$ cat src/rtl/mult_pkg.sv
// Shared definitions for the 8x8 shift-add multiplier sequencer.
// Holds operand widths, FSM state encoding and partial-product shift selects,
// plus a helper mapping the step counter to its shift amount.
package mult_pkg;

  localparam int DW = 8;        // operand width (only 8 supported)
  localparam int NW = DW / 2;   // nibble width
  localparam int PW = 2 * DW;   // product / accumulator width

  typedef enum logic [1:0] {
    ST_IDLE = 2'd0,
    ST_CALC = 2'd1,
    ST_DONE = 2'd2
  } state_t;

  typedef enum logic [1:0] {
    SH0 = 2'd0,
    SH4 = 2'd1,
    SH8 = 2'd2
  } sh_sel_t;

  // Step 0 is lo*lo, steps 1/2 are the cross terms, step 3 is hi*hi.
  function automatic sh_sel_t sh_sel_of(input logic [1:0] cnt);
    sh_sel_t sel;
    case (cnt)
      2'd0:    sel = SH0;
      2'd1,
      2'd2:    sel = SH4;
      default: sel = SH8;
    endcase
    return sel;
  endfunction

endpackage

$ cat src/rtl/mult8x8_seq_ctrl_if.sv
// Bus between the multiplier sequencer and its surroundings.
// master: control/accumulator side (drives start, operands, acc_q feedback).
// slave : sequencer side (drives acc_datain/acc_clk_ena, busy, done, state_out).
interface mult8x8_seq_ctrl_if;
  import mult_pkg::*;

  logic          start;
  logic [DW-1:0] dataa;
  logic [DW-1:0] datab;
  logic [PW-1:0] acc_q;
  logic [PW-1:0] acc_datain;
  logic          acc_clk_ena;
  logic          busy;
  logic          done;
  logic [1:0]    state_out;

  modport master (
    output start, dataa, datab, acc_q,
    input  acc_datain, acc_clk_ena, busy, done, state_out
  );

  modport slave (
    input  start, dataa, datab, acc_q,
    output acc_datain, acc_clk_ena, busy, done, state_out
  );

endinterface

$ cat src/rtl/mult4x4.sv
// Combinational 4x4 -> 8 unsigned multiplier for one nibble partial product.
// Ports: a, b (4-bit nibbles) in; p (8-bit product) out. Zero latency.
// No flow control; purely combinational.
module mult4x4 (
  input  logic [3:0] a,
  input  logic [3:0] b,
  output logic [7:0] p
);

  assign p = {4'b0, a} * {4'b0, b};

endmodule

$ cat src/rtl/mult8x8_seq_ctrl.sv
// Sequencing front-end of the 8x8 shift-add multiplier: latches operands on
// start, then over four CALC cycles feeds shifted nibble partial products into
// the external 16-bit accumulator; pulses done once the product sits in acc_q.
// Ports: clk, sclr_n (async active-low, shared with the accumulator), bus (slave).
// Latency: start at edge N, accumulator loads N+1..N+4, done in cycle after N+4.
// start is ignored outside IDLE; operands are registered so input changes mid-run have no effect.
module mult8x8_seq_ctrl
  import mult_pkg::*;
#(
  parameter int DW = mult_pkg::DW
) (
  input  logic              clk,
  input  logic              sclr_n,
  mult8x8_seq_ctrl_if.slave bus
);

  localparam int HW = DW / 2;
  localparam int AW = 2 * DW;

  state_t        state;
  logic [1:0]    cnt;
  logic [DW-1:0] a_r;
  logic [DW-1:0] b_r;
  logic          busy_r;
  logic          done_r;
  logic          ena_r;

  logic [HW-1:0] nib_a;
  logic [HW-1:0] nib_b;
  logic [DW-1:0] pp;
  logic [AW-1:0] pp_ext;
  logic [AW-1:0] shifted;
  logic [AW-1:0] datain;
  sh_sel_t       sh_sel;

  // FSM with registered status outputs; outputs are set on the same edge as
  // the state they describe so they never lag the state register.
  always_ff @(posedge clk or negedge sclr_n) begin
    if (!sclr_n) begin
      state  <= ST_IDLE;
      cnt    <= 2'd0;
      a_r    <= '0;
      b_r    <= '0;
      busy_r <= 1'b0;
      done_r <= 1'b0;
      ena_r  <= 1'b0;
    end else begin
      case (state)
        ST_IDLE: begin
          if (bus.start) begin
            a_r    <= bus.dataa;
            b_r    <= bus.datab;
            cnt    <= 2'd0;
            state  <= ST_CALC;
            busy_r <= 1'b1;
            ena_r  <= 1'b1;
          end
        end
        ST_CALC: begin
          cnt <= cnt + 2'd1;
          if (cnt == 2'd3) begin
            cnt    <= 2'd0;
            state  <= ST_DONE;
            busy_r <= 1'b0;
            ena_r  <= 1'b0;
            done_r <= 1'b1;
          end
        end
        ST_DONE: begin
          state  <= ST_IDLE;
          done_r <= 1'b0;
        end
        default: begin
          state  <= ST_IDLE;
          cnt    <= 2'd0;
          busy_r <= 1'b0;
          ena_r  <= 1'b0;
          done_r <= 1'b0;
        end
      endcase
    end
  end

  // cnt[0] picks the high nibble of a, cnt[1] the high nibble of b:
  // 0 -> lo*lo, 1 -> hi(a)*lo(b), 2 -> lo(a)*hi(b), 3 -> hi*hi.
  assign nib_a  = cnt[0] ? a_r[DW-1:HW] : a_r[HW-1:0];
  assign nib_b  = cnt[1] ? b_r[DW-1:HW] : b_r[HW-1:0];
  assign sh_sel = sh_sel_of(cnt);

  mult4x4 u_mult4x4 (
    .a (nib_a),
    .b (nib_b),
    .p (pp)
  );

  assign pp_ext = {{DW{1'b0}}, pp};

  always_comb begin
    shifted = '0;
    datain  = '0;
    case (sh_sel)
      SH0:     shifted = pp_ext;
      SH4:     shifted = pp_ext << HW;
      SH8:     shifted = pp_ext << DW;
      default: shifted = '0;
    endcase
    if (state == ST_CALC) begin
      // First step overwrites the accumulator, so no separate clear cycle.
      if (sh_sel == SH0) datain = shifted;
      else               datain = bus.acc_q + shifted;
    end
  end

  assign bus.acc_datain  = datain;
  assign bus.acc_clk_ena = ena_r;
  assign bus.busy        = busy_r;
  assign bus.done        = done_r;
  assign bus.state_out   = state;

endmodule
$ cat src/flat_wrapper.sv
// flat-port wrapper written by rule: the top's interface ports become plain ports
module mult8x8_seq_ctrl_flat import mult_pkg::*;
#(
  parameter int DW = mult_pkg::DW
)
  (clk, sclr_n, bus_start, bus_dataa, bus_datab, bus_acc_q, bus_acc_datain, bus_acc_clk_ena, bus_busy, bus_done, bus_state_out);
  mult8x8_seq_ctrl_if bus_i ();
  input  logic clk;
  input  logic sclr_n;
  input wire logic [$bits(bus_i.start)-1:0] bus_start;
  input wire logic [$bits(bus_i.dataa)-1:0] bus_dataa;
  input wire logic [$bits(bus_i.datab)-1:0] bus_datab;
  input wire logic [$bits(bus_i.acc_q)-1:0] bus_acc_q;
  output wire logic [$bits(bus_i.acc_datain)-1:0] bus_acc_datain;
  output wire logic [$bits(bus_i.acc_clk_ena)-1:0] bus_acc_clk_ena;
  output wire logic [$bits(bus_i.busy)-1:0] bus_busy;
  output wire logic [$bits(bus_i.done)-1:0] bus_done;
  output wire logic [$bits(bus_i.state_out)-1:0] bus_state_out;
  assign bus_i.start = bus_start;
  assign bus_i.dataa = bus_dataa;
  assign bus_i.datab = bus_datab;
  assign bus_i.acc_q = bus_acc_q;
  assign bus_acc_datain = bus_i.acc_datain;
  assign bus_acc_clk_ena = bus_i.acc_clk_ena;
  assign bus_busy = bus_i.busy;
  assign bus_done = bus_i.done;
  assign bus_state_out = bus_i.state_out;
  mult8x8_seq_ctrl #(.DW(DW)) u_core (.clk(clk), .sclr_n(sclr_n), .bus(bus_i));
endmodule
$ cat config.mk
export PLATFORM = ihp-sg13g2
export DESIGN_NAME = mult8x8_seq_ctrl_flat
export DESIGN_NICKNAME = d
export VERILOG_FILES = /design/src/rtl/mult_pkg.sv /design/src/rtl/mult8x8_seq_ctrl_if.sv /design/src/rtl/mult4x4.sv /design/src/rtl/mult8x8_seq_ctrl.sv /design/src/flat_wrapper.sv
export SDC_FILE = /design/constraint.sdc
export NUM_CORES = 1
export LEC_CHECK = 0
export BUFFER_PORTS_ARGS = -buffer_cell sg13g2_buf_2
export CORE_UTILIZATION = 45
export DETAILED_ROUTE_END_ITERATION = 10
export PLACE_DENSITY = 0.74
export SETUP_SLACK_MARGIN = 0.4
export SLEW_MARGIN = 20
export SYNTH_ARGS = -nofsm -noshare
export SYNTH_HDL_FRONTEND = slang
export SYNTH_SLANG_ARGS = --single-unit
$ cat constraint.sdc
create_clock -name clk -period 4.3 [get_ports clk]
set_clock_uncertainty 0.15 [all_clocks]
set_input_delay 0.86 -clock clk [delete_from_list [all_inputs] [get_ports clk]]
set_output_delay 0.86 -clock clk [all_outputs]
set_load 0.05 [all_outputs]
---- Word level (Yosys, flattened, before mapping) ----
Cells that the tools add are included.
storage, ports and cells
  flip-flop bits (word level) ............. 22
  bits in latches ......................... 0
  RAM bits ................................ 0
  ROM bits ................................ 0
  output and inout port bits .............. 21
  memories ................................ 0
operators by class
  $add $sub $neg .......................... 2
  multipliers ............................. 1
  div/mod/pow operators ................... 0
  order comparisons ....................... 0
  equality and inequality tests ........... 9
  shift-type cells ........................ 0
  mux-type cells .......................... 17
  bitwise logic cells ..................... 2
  reductions and logical operators ........ 9
operator list
  operator                                                                number
  16-bit one-hot mux with 3 select lines                                  1
  16-bit 2-to-1 mux                                                       2
  16-bit adder                                                            1
  2-bit equality test (second input constant)                             4
  4-bit by 4-bit multiplier with 8-bit output                             1
  2-bit 2-to-1 mux                                                        4
  4-bit 2-to-1 mux                                                        2
  2-bit one-hot mux with 2 select lines                                   2
  2-bit AND reduction                                                     4
  2-bit by 1-bit equality test with 1-bit output (second input constant)  3
  2-bit logical NOT                                                       3
  2-bit one-hot mux with 3 select lines                                   1
  1-bit 2-to-1 mux                                                        3
  1-bit one-hot mux with 3 select lines                                   1
  3-bit AND reduction                                                     1
  2-bit by 1-bit adder with 2-bit output (second input constant)          1
  2-bit by 1-bit != test with 1-bit output (second input constant)        1
  2-bit != test (second input constant)                                   1
  1-bit inverter                                                          2
  1-bit one-hot mux with 2 select lines                                   1
  2-bit OR reduction                                                      1

---- Logic depth before layout (Yosys ltp) ----
Gate-level depths: netlist (run 1).
  depth after elaboration ................. 8
  gate-level depth with buffers ........... 20
  mapped depth without buffers ............ 15

---- Cells and area by module ----
From an unflattened synthesis (run 1), not the netlist that was laid out.
unflattened totals
  cell total of the unflattened synthesis .. 370
  area total of the unflattened synthesis .. 4805.6 um^2
modules (own cells, without submodules)
  module            times used  cells an instance  area each (um^2)
  mult8x8_seq_ctrl  1           259                3593.9
  mult4x4           1           111                1211.7

---- Least setup slack after synthesis (run 1) ----
Ideal clock, no wire load.
  kind .................................... input-to-output
  from .................................... input bus_acc_q[1]
  to ...................................... output bus_acc_datain[15]
  data arrival time ....................... 2850 ps
  required time ........................... 3290 ps
  path slack .............................. 440 ps
  stages .................................. 16
  buffers on the path ..................... 1
  cells stage by stage .................... inv_1 a21o_1 o21ai_1 a221oi_1 a21oi_1 nor4_1 a221oi_1 o21ai_1 a21o_1 buf_2 a21oi_1 a221oi_1 a22oi_1 nand3b_1 and2_1 nor4_2
between the ends
  cells in the longest elaborated chain, start to end .. 3
ends and longest elaborated chain
  item                line                     text
  start: declaration  flat_wrapper.sv:13       input wire logic [$bits(bus_i.acc_q)-1:0] bus_acc_q;
  16-bit adder        mult8x8_seq_ctrl.sv:110  else datain = bus.acc_q + shifted;
  16-bit 2-to-1 mux   mult8x8_seq_ctrl.sv:109  if (sh_sel == SH0) datain = shifted;
  16-bit 2-to-1 mux   mult8x8_seq_ctrl.sv:107  if (state == ST_CALC) begin
  end: declaration    flat_wrapper.sv:14       output wire logic [$bits(bus_i.acc_datain)-1:0] bus_acc_datain;
No other way between the ends.

---- Worst setup path after layout (run 1) ----
  from .................................... register u_core.cnt[1]
  to ...................................... output bus_acc_datain[14]
between the ends
  cells in the longest elaborated chain, start to end .. 8
  elaborated cells between the ends (all ways) .. 14
ends and longest elaborated chain
  item                                                  line                     text
  start: declaration                                    mult8x8_seq_ctrl.sv:21   logic [1:0] cnt;
  start signal: assignment                              mult8x8_seq_ctrl.sv:60   cnt <= cnt + 2'd1;
  branches (longest 6 deep; another with 16-bit adder)  --
  16-bit 2-to-1 mux (*)                                 mult8x8_seq_ctrl.sv:109
  16-bit 2-to-1 mux (*)                                 mult8x8_seq_ctrl.sv:107
Every way passes the cells marked *.

==> results_dict.tcl, run 1 <==
set metrics [dict create \
    ys.warnings.count 1 \
    cp-start-kind "flop" \
    wl_metal4_um 814 \
    synth_area_mm2 0.00561 \
    slew_headroom_pct 87.0 \
    most-common-layout-cells "buf_1, buf_2, nand2_1, nor2_1, o21ai_1" \
    timing.final.crit_share_pct 96.7 \
    r2r_start "u_core.cnt[1]" \
    synth.avg_cell_area_um2 12.3 \
    finalHoldViolCount 0 \
    grt_max_degree 9 \
    path_common_cell "buf_1" \
    die_height_um 147 \
    outcome "complete, no violations" \
    antenna_found_initial 0 \
    drv_slew 0 \
    layout.nets 638 \
    synth_cells 456 \
    grt-ovfl-total 0 \
    top_layer_used "Metal5" \
    drc_errors 0 \
    n_tap_cell 0 \
    cts_htree_levels 2 \
    cts-buffers-inserted 5 \
    avgRoutedWirePerCell_um 23.4 \
    worst_pin_slew_ns 0.325 \
    cts_sinks 22 \
    initial_core_util_pct 46.0 \
    drt-metal2-wl_um 7450 \
    endpoint_kind "output pin" \
    wl_metal3_um 5850 \
    vias 3895 \
    synth_area_leader_cell "dfrbpq_1" \
    maxCapViolCount 0 \
    gp_congestion 0.506 \
    cp_max_fo 8 \
    rows 29 \
    synth.area.top_cells "dfrbpq_1, mux2_1, nand2_1" \
    drv_fanout 0 \
    area_growth_pct 26.0 \
    cp.arrival_ns 3.15 \
    postRouteAntennaNets 0 \
    io_buffers 55 \
    drive_gt1_share_pct 19.1 \
    holdCritStartpoint "u_core.bus.done" \
    critPathSlowestCell "mux2_2" \
    dieArea_mm2 0.0215 \
    holdPathEnd "u_core.bus.done" \
    synth-seq-cells 22 \
    post-route-min-period_ns 4.16 \
    grt_setup_unrepaired "true" \
    ff2ff_setup_slack_ns 2.83 \
    fmax_mhz 240 \
    setup_viol_count_final 0 \
    crit_type "flop to output pin" \
    critPathBufInv 10 \
    gr-usage-all-layers_pct 8.54 \
    grt_pass1_vias 3676 \
    ys_types 31 \
    seq_area_frac_synth_pct 19.2 \
    hold_slack_ns 0.148 \
    clk_latency_ns 0.19 \
    die_w_um 147 \
    r2r_end "u_core.cnt[1]" \
    cp.required_ns 3.29 \
    dr.pass1.iters 4 \
    clk_path_buf_depth 2 \
    critPathTopFamily "compound AO/OA/AOI/OAI gates" \
    ff2ff_path_depth 7 \
    mostFrequentLayoutCell "buf_1" \
    drt-total-wl_um 14100 \
    hold_path.class "flop to flop" \
    dpl.hpwl_um 10300 \
    syn_nets 491 \
    cts_tree "built" \
    max_stage_delay_ns 0.23 \
    n_antenna_cell 0 \
    holdPathStages 2 \
    core_area_mm2 0.0122 \
    ios 56 \
    netlist.area_leader.share_pct 19.2 \
    fillCellCount 710 \
    hold_buffers 0 \
    avgViaCountPerCell 6.46 \
    cts_root_buf "buf_4" \
    clk_pin_slew_ns 0.04 \
    drt-initial-drc-count 225 \
    grt_pass1_wl_um 22200 \
]
## Yosys cell counts (all sizes together)
cell type	number
nor4	13
a21oi	37
xor2	6
and4	3
nand2b	10
and3	3
or2	9
inv	14
o21ai	33
a221oi	14
or3	2
a22oi	14
buf	38
and2	20
dfrbpq	22
nor3	8
nand4	11
xnor2	20
or4	2
nand3	16
nor2	39
nand3b	15
nand2	51
a21o	19
mux2	28
nor2b	9
## layer usage
metal,global-route usage (%),up-vias
Metal1,-,1938
Metal2,22.1,1761
Metal3,12.6,193
Metal4,0.515,3
Metal5,0.0663,-
## flip-flops by register name (all words and copies together) (netlist names)
signal                cells
u_core.cnt                2
u_core.a_r                8
u_core.b_r                8
u_core.bus.busy           1
u_core.bus.done           1
u_core.bus.state_out      2
## final cells by class
cell class              count  area (um2)  area share [%]
clock buffers               5        72.6            1.03
clock inverters             2        10.9           0.154
inverters                  14        76.2            1.08
multi-input cells         382        4180            59.1
flip-flops and latches     22        1080            15.3
repair buffers            178        1650            23.3
## worst max-delay path by stage
stage / start / to / slack (ns) / cells after the start
finish: u_core.cnt[1] / bus_acc_datain[14] / 0.14 / 25
CTS: u_core.cnt[0] / bus_acc_datain[15] / 0.31 / 17
floorplan: bus_acc_q[1] / bus_acc_datain[15] / 0.44 / 16
global route: u_core.cnt[1] / bus_acc_datain[14] / -0.07 / 25
detailed placement: u_core.cnt[0] / bus_acc_datain[15] / -0.01 / 17
global placement: u_core.cnt[0] / bus_acc_datain[15] / 0.12 / 17
## per-stage QoR
| step | std cells | area [um2] | util [%] | setup TNS [ns] | setup WS [ns] |
|---|---|---|---|---|---|
| final | 603 | 7070 | 57.9 | 0 | 0.142 |
| after global routing | 603 | 7070 | 57.9 | -0.230 | -0.0666 |
| after CTS | 585 | 6790 | 55.6 | 0 | 0.313 |
| after detailed placement | 516 | 5990 | 49.1 | -0.0131 | -0.0131 |
| after global placement | 516 | 5990 | 49.1 | 0 | 0.122 |
| after floorplan | 456 | 5610 | - | 0 | 0.440 |
## cell families (layout without fill, tap and decap cells)
| kind of cell | after synthesis | in the layout | synth area share (%) |
|---|---|---|---|
| mux | 28 | 28 | 9.05 |
| compound gates | 117 | 117 | 22.0 |
| xor+xnor | 26 | 26 | 6.73 |
| simple gates | 211 | 211 | 34.0 |
| flops | 22 | 22 | 19.2 |
| buf+inv | 52 | 199 | 9.02 |
## worst reg2reg max path: cells and delay by family, from the launching register on
kind / cells / stage delay [ns]
and+or+nand+nor: 2 / 0.44
buffers and inverters: 4 / 0.38
DFF: 1 / 0.22
AOI/OAI and AO/OA: 1 / 0.13
## repair_timing
item,in CTS,in global routing
resized for setup,53,24
hold endpoints to repair,0,0
pin swaps,39,28
endpoints found under the setup margin,10,11
setup buffers,62,18
Power of run 1 is left out: the tool's default activity adds up to more than one toggle a clock period on the data nets, which glitch-free logic cannot reach.
==> run 2, diff against run 1 <==
Settings changed: CTS_BUF_LIST set to sg13g2_buf_16.
==> run 2 against run 1 <==
Critical path depth down 2. Clock-buffer cell count is the same. Register-to-register slack about the same.
==> results_dict.tcl, run 2 (same netlist as run 1, synthesis figures left out) <==
set metrics [dict create \
    outcome "complete, no violations" \
    clk_pin_slew_ns 0.02 \
    core_area_mm2 0.0122 \
    fmax_mhz 247 \
    path_common_cell "buf_1" \
    fin_util_pct 58.3 \
    holdPathStages 2 \
    ff2ff_setup_slack_ns 2.84 \
    n_antenna_cell 0 \
    gr-usage-all-layers_pct 8.40 \
    initial_core_util_pct 46.0 \
    gp_congestion 0.506 \
    grt_max_degree 9 \
    drv_fanout 0 \
    io_buffers 55 \
    holdPathEnd "u_core.bus.done" \
    hold_path.class "flop to flop" \
    setup_viol_count_final 0 \
    drt-initial-drc-count 316 \
    postRouteAntennaNets 0 \
    worst_pin_slew_ns 0.328 \
    r2r_end "u_core.a_r[0]" \
    cts_sinks 22 \
    cp.required_ns 3.29 \
    clk_path_buf_depth 2 \
    max_stage_delay_ns 0.22 \
    most-common-layout-cells "buf_1, buf_2, nand2_1, o21ai_1, nor2_1" \
    rows 29 \
    dp.cells 516 \
    cp_max_fo 7 \
    largestRegisters "u_core.a_r x8, u_core.b_r x8" \
    maxCapViolCount 0 \
    cts-buffers-inserted 5 \
    grt-ovfl-total 0 \
    endpoint_kind "output pin" \
    ios 56 \
    n_tap_cell 0 \
    dieArea_mm2 0.0215 \
    dpl.hpwl_um 10300 \
    die_w_um 147 \
    critPathSlowestCell "mux2_2" \
    post-route-min-period_ns 4.05 \
    drt-total-wl_um 13800 \
    drive_gt1_share_pct 20.5 \
    grt_pass1_wl_um 21800 \
    area_growth_pct 26.8 \
    timing.final.crit_share_pct 94.1 \
    mostFrequentLayoutCell "buf_1" \
    layout.nets 620 \
    cts_htree_levels 2 \
    die_height_um 147 \
    crit_type "flop to output pin" \
    path_cells "mux2_2 > buf_2 > nand3b_1 > a21o_2 > buf_1 > buf_1 > and2_1 > nand4_1 > nand4_1 > a221oi_1 > nand3_1 > o21ai_1 > buf_2 > a21oi_1 > a221oi_1 > buf_2 > buf_1 > nand3b_1 > nand3_1 > buf_1 > nand3_1 > a21oi_2 > buf_8" \
    r2r_start "u_core.bus.state_out[1]" \
    cp-start-kind "flop" \
    final_cells 585 \
    finalHoldViolCount 0 \
    cp.arrival_ns 3.04 \
    slew_headroom_pct 86.9 \
    drc_errors 0 \
    vias 3760 \
    avgRoutedWirePerCell_um 23.5 \
    antenna_found_initial 0 \
    cts_root_buf "buf_16" \
    ff2ff_path_depth 5 \
    holdCritStartpoint "u_core.bus.done" \
    dr.pass1.iters 5 \
    grt_setup_unrepaired "true" \
    drv_slew 0 \
    clk_latency_ns 0.13 \
    avgViaCountPerCell 6.43 \
    grt_pass1_vias 3597 \
    startpoint "u_core.cnt[0]" \
    cts_tree "built" \
]
-- run 2: cell type report --
| cell class | count | area, um2 |
|---|---|---|
| clock buffer | 5 | 227 |
| sequential | 22 | 1080 |
| timing repair buffer | 160 | 1550 |
| clock inverter | 2 | 10.9 |
| multi-input combinational | 382 | 4180 |
| inverter | 14 | 76.2 |
| fill | 698 | 5090 |
-- run 2: how the worst max path moves through the flow --
| stage | slack, ns | cells after the start | to |
|---|---|---|---|
| after detailed placement | -0.01 | 17 | bus_acc_datain[15] |
| after global placement | 0.12 | 17 | bus_acc_datain[15] |
| after global routing | 0.04 | 22 | bus_acc_datain[12] |
| after CTS | 0.34 | 18 | bus_acc_datain[15] |
| after floorplan | 0.44 | 16 | bus_acc_datain[15] |
| final | 0.25 | 23 | bus_acc_datain[12] |
-- run 2: through the flow --
step | TNS [ns] | setup slack [ns] | area [um2] | hold WS, ns
2_1_floorplan | 0 | 0.440 | 5610 | 0.149
3_3_place_gp | 0 | 0.122 | 5990 | 0.129
3_5_place_dp | -0.0131 | -0.0131 | 5990 | 0.134
4_1_cts | 0 | 0.345 | 6820 | 0.141
5_1_grt | 0 | 0.0391 | 7120 | 0.157
6_report | 0 | 0.252 | 7120 | 0.142
-- run 2: timing repair --
action | in CTS | in global routing
setup endpoints to repair | 10 | 10
cloned | 0 | 0
gates resized for setup | 53 | 28
hold buffers | 0 | 0
pin swaps | 38 | 36
setup buffers | 45 | 17
endpoints found under the hold margin | 0 | 0
-- run 2: critical path, delay by kind of cell, from the launching register on --
family / cells / cell delay (ns)
AND/OR/NAND/NOR: 8 / 0.88
AO/OA/AOI/OAI: 6 / 0.80
buffers and inverters: 8 / 0.79
multiplexers: 1 / 0.22
flip-flops: 1 / 0.21
-- run 2: per-layer routing --
layer   global-route usage (%)  vias to the layer above  wire, um
Metal5                  0.0663                        -         2
Metal4                   0.236                        2       818
Metal3                    12.5                      178      5750
Metal2                    21.9                     1678      7190
Metal1                       -                     1902         -
Power of run 2 is left out for the same reason.
==> run 3, diff against run 2 <==
Settings changed: RECOVER_POWER set to 25.
==> run 3 against run 2 <==
Global-route usage is the same. Sequential share of layout area is essentially flat. Critical endpoint unchanged. Final area is essentially flat. Final cell count is the same. Worst hold slack is essentially flat. Maximum frequency is essentially flat. Clock-buffer cell count is the same.
==> results_dict.tcl, run 3 (same netlist as run 1, synthesis figures left out) <==
set metrics [dict create \
    outcome "complete, no violations" \
    drt-total-wl_um 13800 \
    area_growth_pct 26.8 \
    drv_fanout 0 \
    die_w_um 147 \
    hold_buffers 0 \
    drt-initial-drc-count 315 \
    ios 56 \
    cts_root_buf "buf_16" \
    initial_core_util_pct 46.0 \
    wl_metal3_um 5750 \
    avgViaCountPerCell 6.43 \
    cp-start-kind "flop" \
    hold_path.class "flop to flop" \
    worst_pin_slew_ns 0.329 \
    avgRoutedWirePerCell_um 23.5 \
    path_common_cell "buf_1" \
    drv_slew 0 \
    fin_tns_setup_ns 0 \
    layout.nets 620 \
    cts_sinks 22 \
    max_stage_delay_ns 0.22 \
    most-common-layout-cells "buf_1, buf_2, nand2_1, o21ai_1, nor2_1" \
    wl_metal4_um 864 \
    cp.arrival_ns 3.04 \
    vias 3763 \
    hold_slack_ns 0.142 \
    n_tap_cell 0 \
    endpoint_kind "output pin" \
    finalHoldViolCount 0 \
    gp_congestion 0.506 \
    cts_tree "built" \
    post-route-min-period_ns 4.05 \
    drc_errors 0 \
    path_cells "mux2_2 > buf_2 > nand3b_1 > a21o_2 > buf_1 > buf_1 > and2_1 > nand4_1 > nand4_1 > a221oi_1 > nand3_1 > o21ai_1 > buf_2 > a21oi_1 > a221oi_1 > buf_2 > buf_1 > nand3b_1 > nand3_1 > buf_1 > nand3_1 > a21oi_2 > buf_8" \
    die_height_um 147 \
    dpl.hpwl_um 10300 \
    largestRegisters "u_core.a_r x8, u_core.b_r x8" \
    setup_viol_count_final 0 \
    crit_type "flop to output pin" \
    clk_path_buf_depth 2 \
    mostFrequentLayoutCell "buf_1" \
    timing.final.crit_share_pct 94.1 \
    dieArea_mm2 0.0215 \
    clk_latency_ns 0.13 \
    clk_pin_slew_ns 0.02 \
    io_buffers 55 \
    grt_pass1_wl_um 21800 \
    cts-buffers-inserted 5 \
    drt-metal2-wl_um 7130 \
    drive_gt1_share_pct 20.3 \
    postRouteAntennaNets 0 \
    fmax_mhz 247 \
    grt_max_degree 9 \
    dr.pass1.iters 5 \
    rows 29 \
    cp.required_ns 3.29 \
    maxCapViolCount 0 \
    slew_headroom_pct 86.9 \
    cp_max_fo 7 \
    antenna_found_initial 0 \
    critPathSlowestCell "mux2_2" \
    cts_htree_levels 2 \
    gr-usage-all-layers_pct 8.40 \
    n_antenna_cell 0 \
    grt_pass1_vias 3597 \
    grt_setup_unrepaired "true" \
    core_area_mm2 0.0122 \
    grt-ovfl-total 0 \
]
-- run 3: cell count changes in the layout (fill, tap and decap cells not counted) --
cell / change
buf_2: -1
buf_1: +1
-- run 3: worst max-delay path, delay by kind of cell (launching register included) --
kind / cells / cell delay [ns]
AO/OA/AOI/OAI: 6 / 0.80
buffers and inverters: 8 / 0.79
flip-flops: 1 / 0.21
multiplexers: 1 / 0.22
AND/OR/NAND/NOR: 8 / 0.89
-- run 3: final timing paths --
kind                                          from            endpoint  slack, ns  cells past startpoint
max                                  u_core.cnt[0]  bus_acc_datain[12]       0.25                     23
min                                u_core.bus.done     u_core.bus.done       0.14                      2
max reg2reg                u_core.bus.state_out[1]       u_core.a_r[0]       2.84                      5
min reg2reg                        u_core.bus.done     u_core.bus.done       0.14                      2
max in group asynchronous                   sclr_n       u_core.a_r[0]       2.56                      3
min in group asynchronous                   sclr_n       u_core.cnt[1]       0.91                      1
-- run 3: through the flow --
stage | instances | worst slack, ns | util, % | instance area, um2
floorplan | 456 | 0.440 | - | 5610
global placement | 516 | 0.122 | 49.1 | 5990
detailed placement | 516 | -0.0131 | 49.1 | 5990
CTS | 568 | 0.345 | 55.9 | 6820
global route | 585 | 0.0391 | 58.3 | 7120
finish | 585 | 0.252 | 58.3 | 7120
-- run 3: repair_timing --
item / 4_1_cts / 5_1_grt
pin swaps: 38 / 36
gates resized for setup: 53 / 28
setup buffers: 45 / 17
setup endpoints to repair: 10 / 10
-- run 3: metal layers --
layer / global-route usage [%] / share of wire (%) / up-vias
Metal2: 21.9 / 52 / 1676
Metal3: 12.5 / 42 / 183
Metal4: 0.236 / 6.3 / 0
Metal5: 0.0663 / 0 / -
Metal1: - / - / 1904
-- run 3: layout make-up --
type / count / area [um2]
fill: 699 / 5090
multi-input combinational: 382 / 4180
timing repair buffer: 160 / 1540
sequential: 22 / 1080
clock buffer: 5 / 227
inverter: 14 / 76.2
clock inverter: 2 / 10.9
Power of run 3 is left out for the same reason.
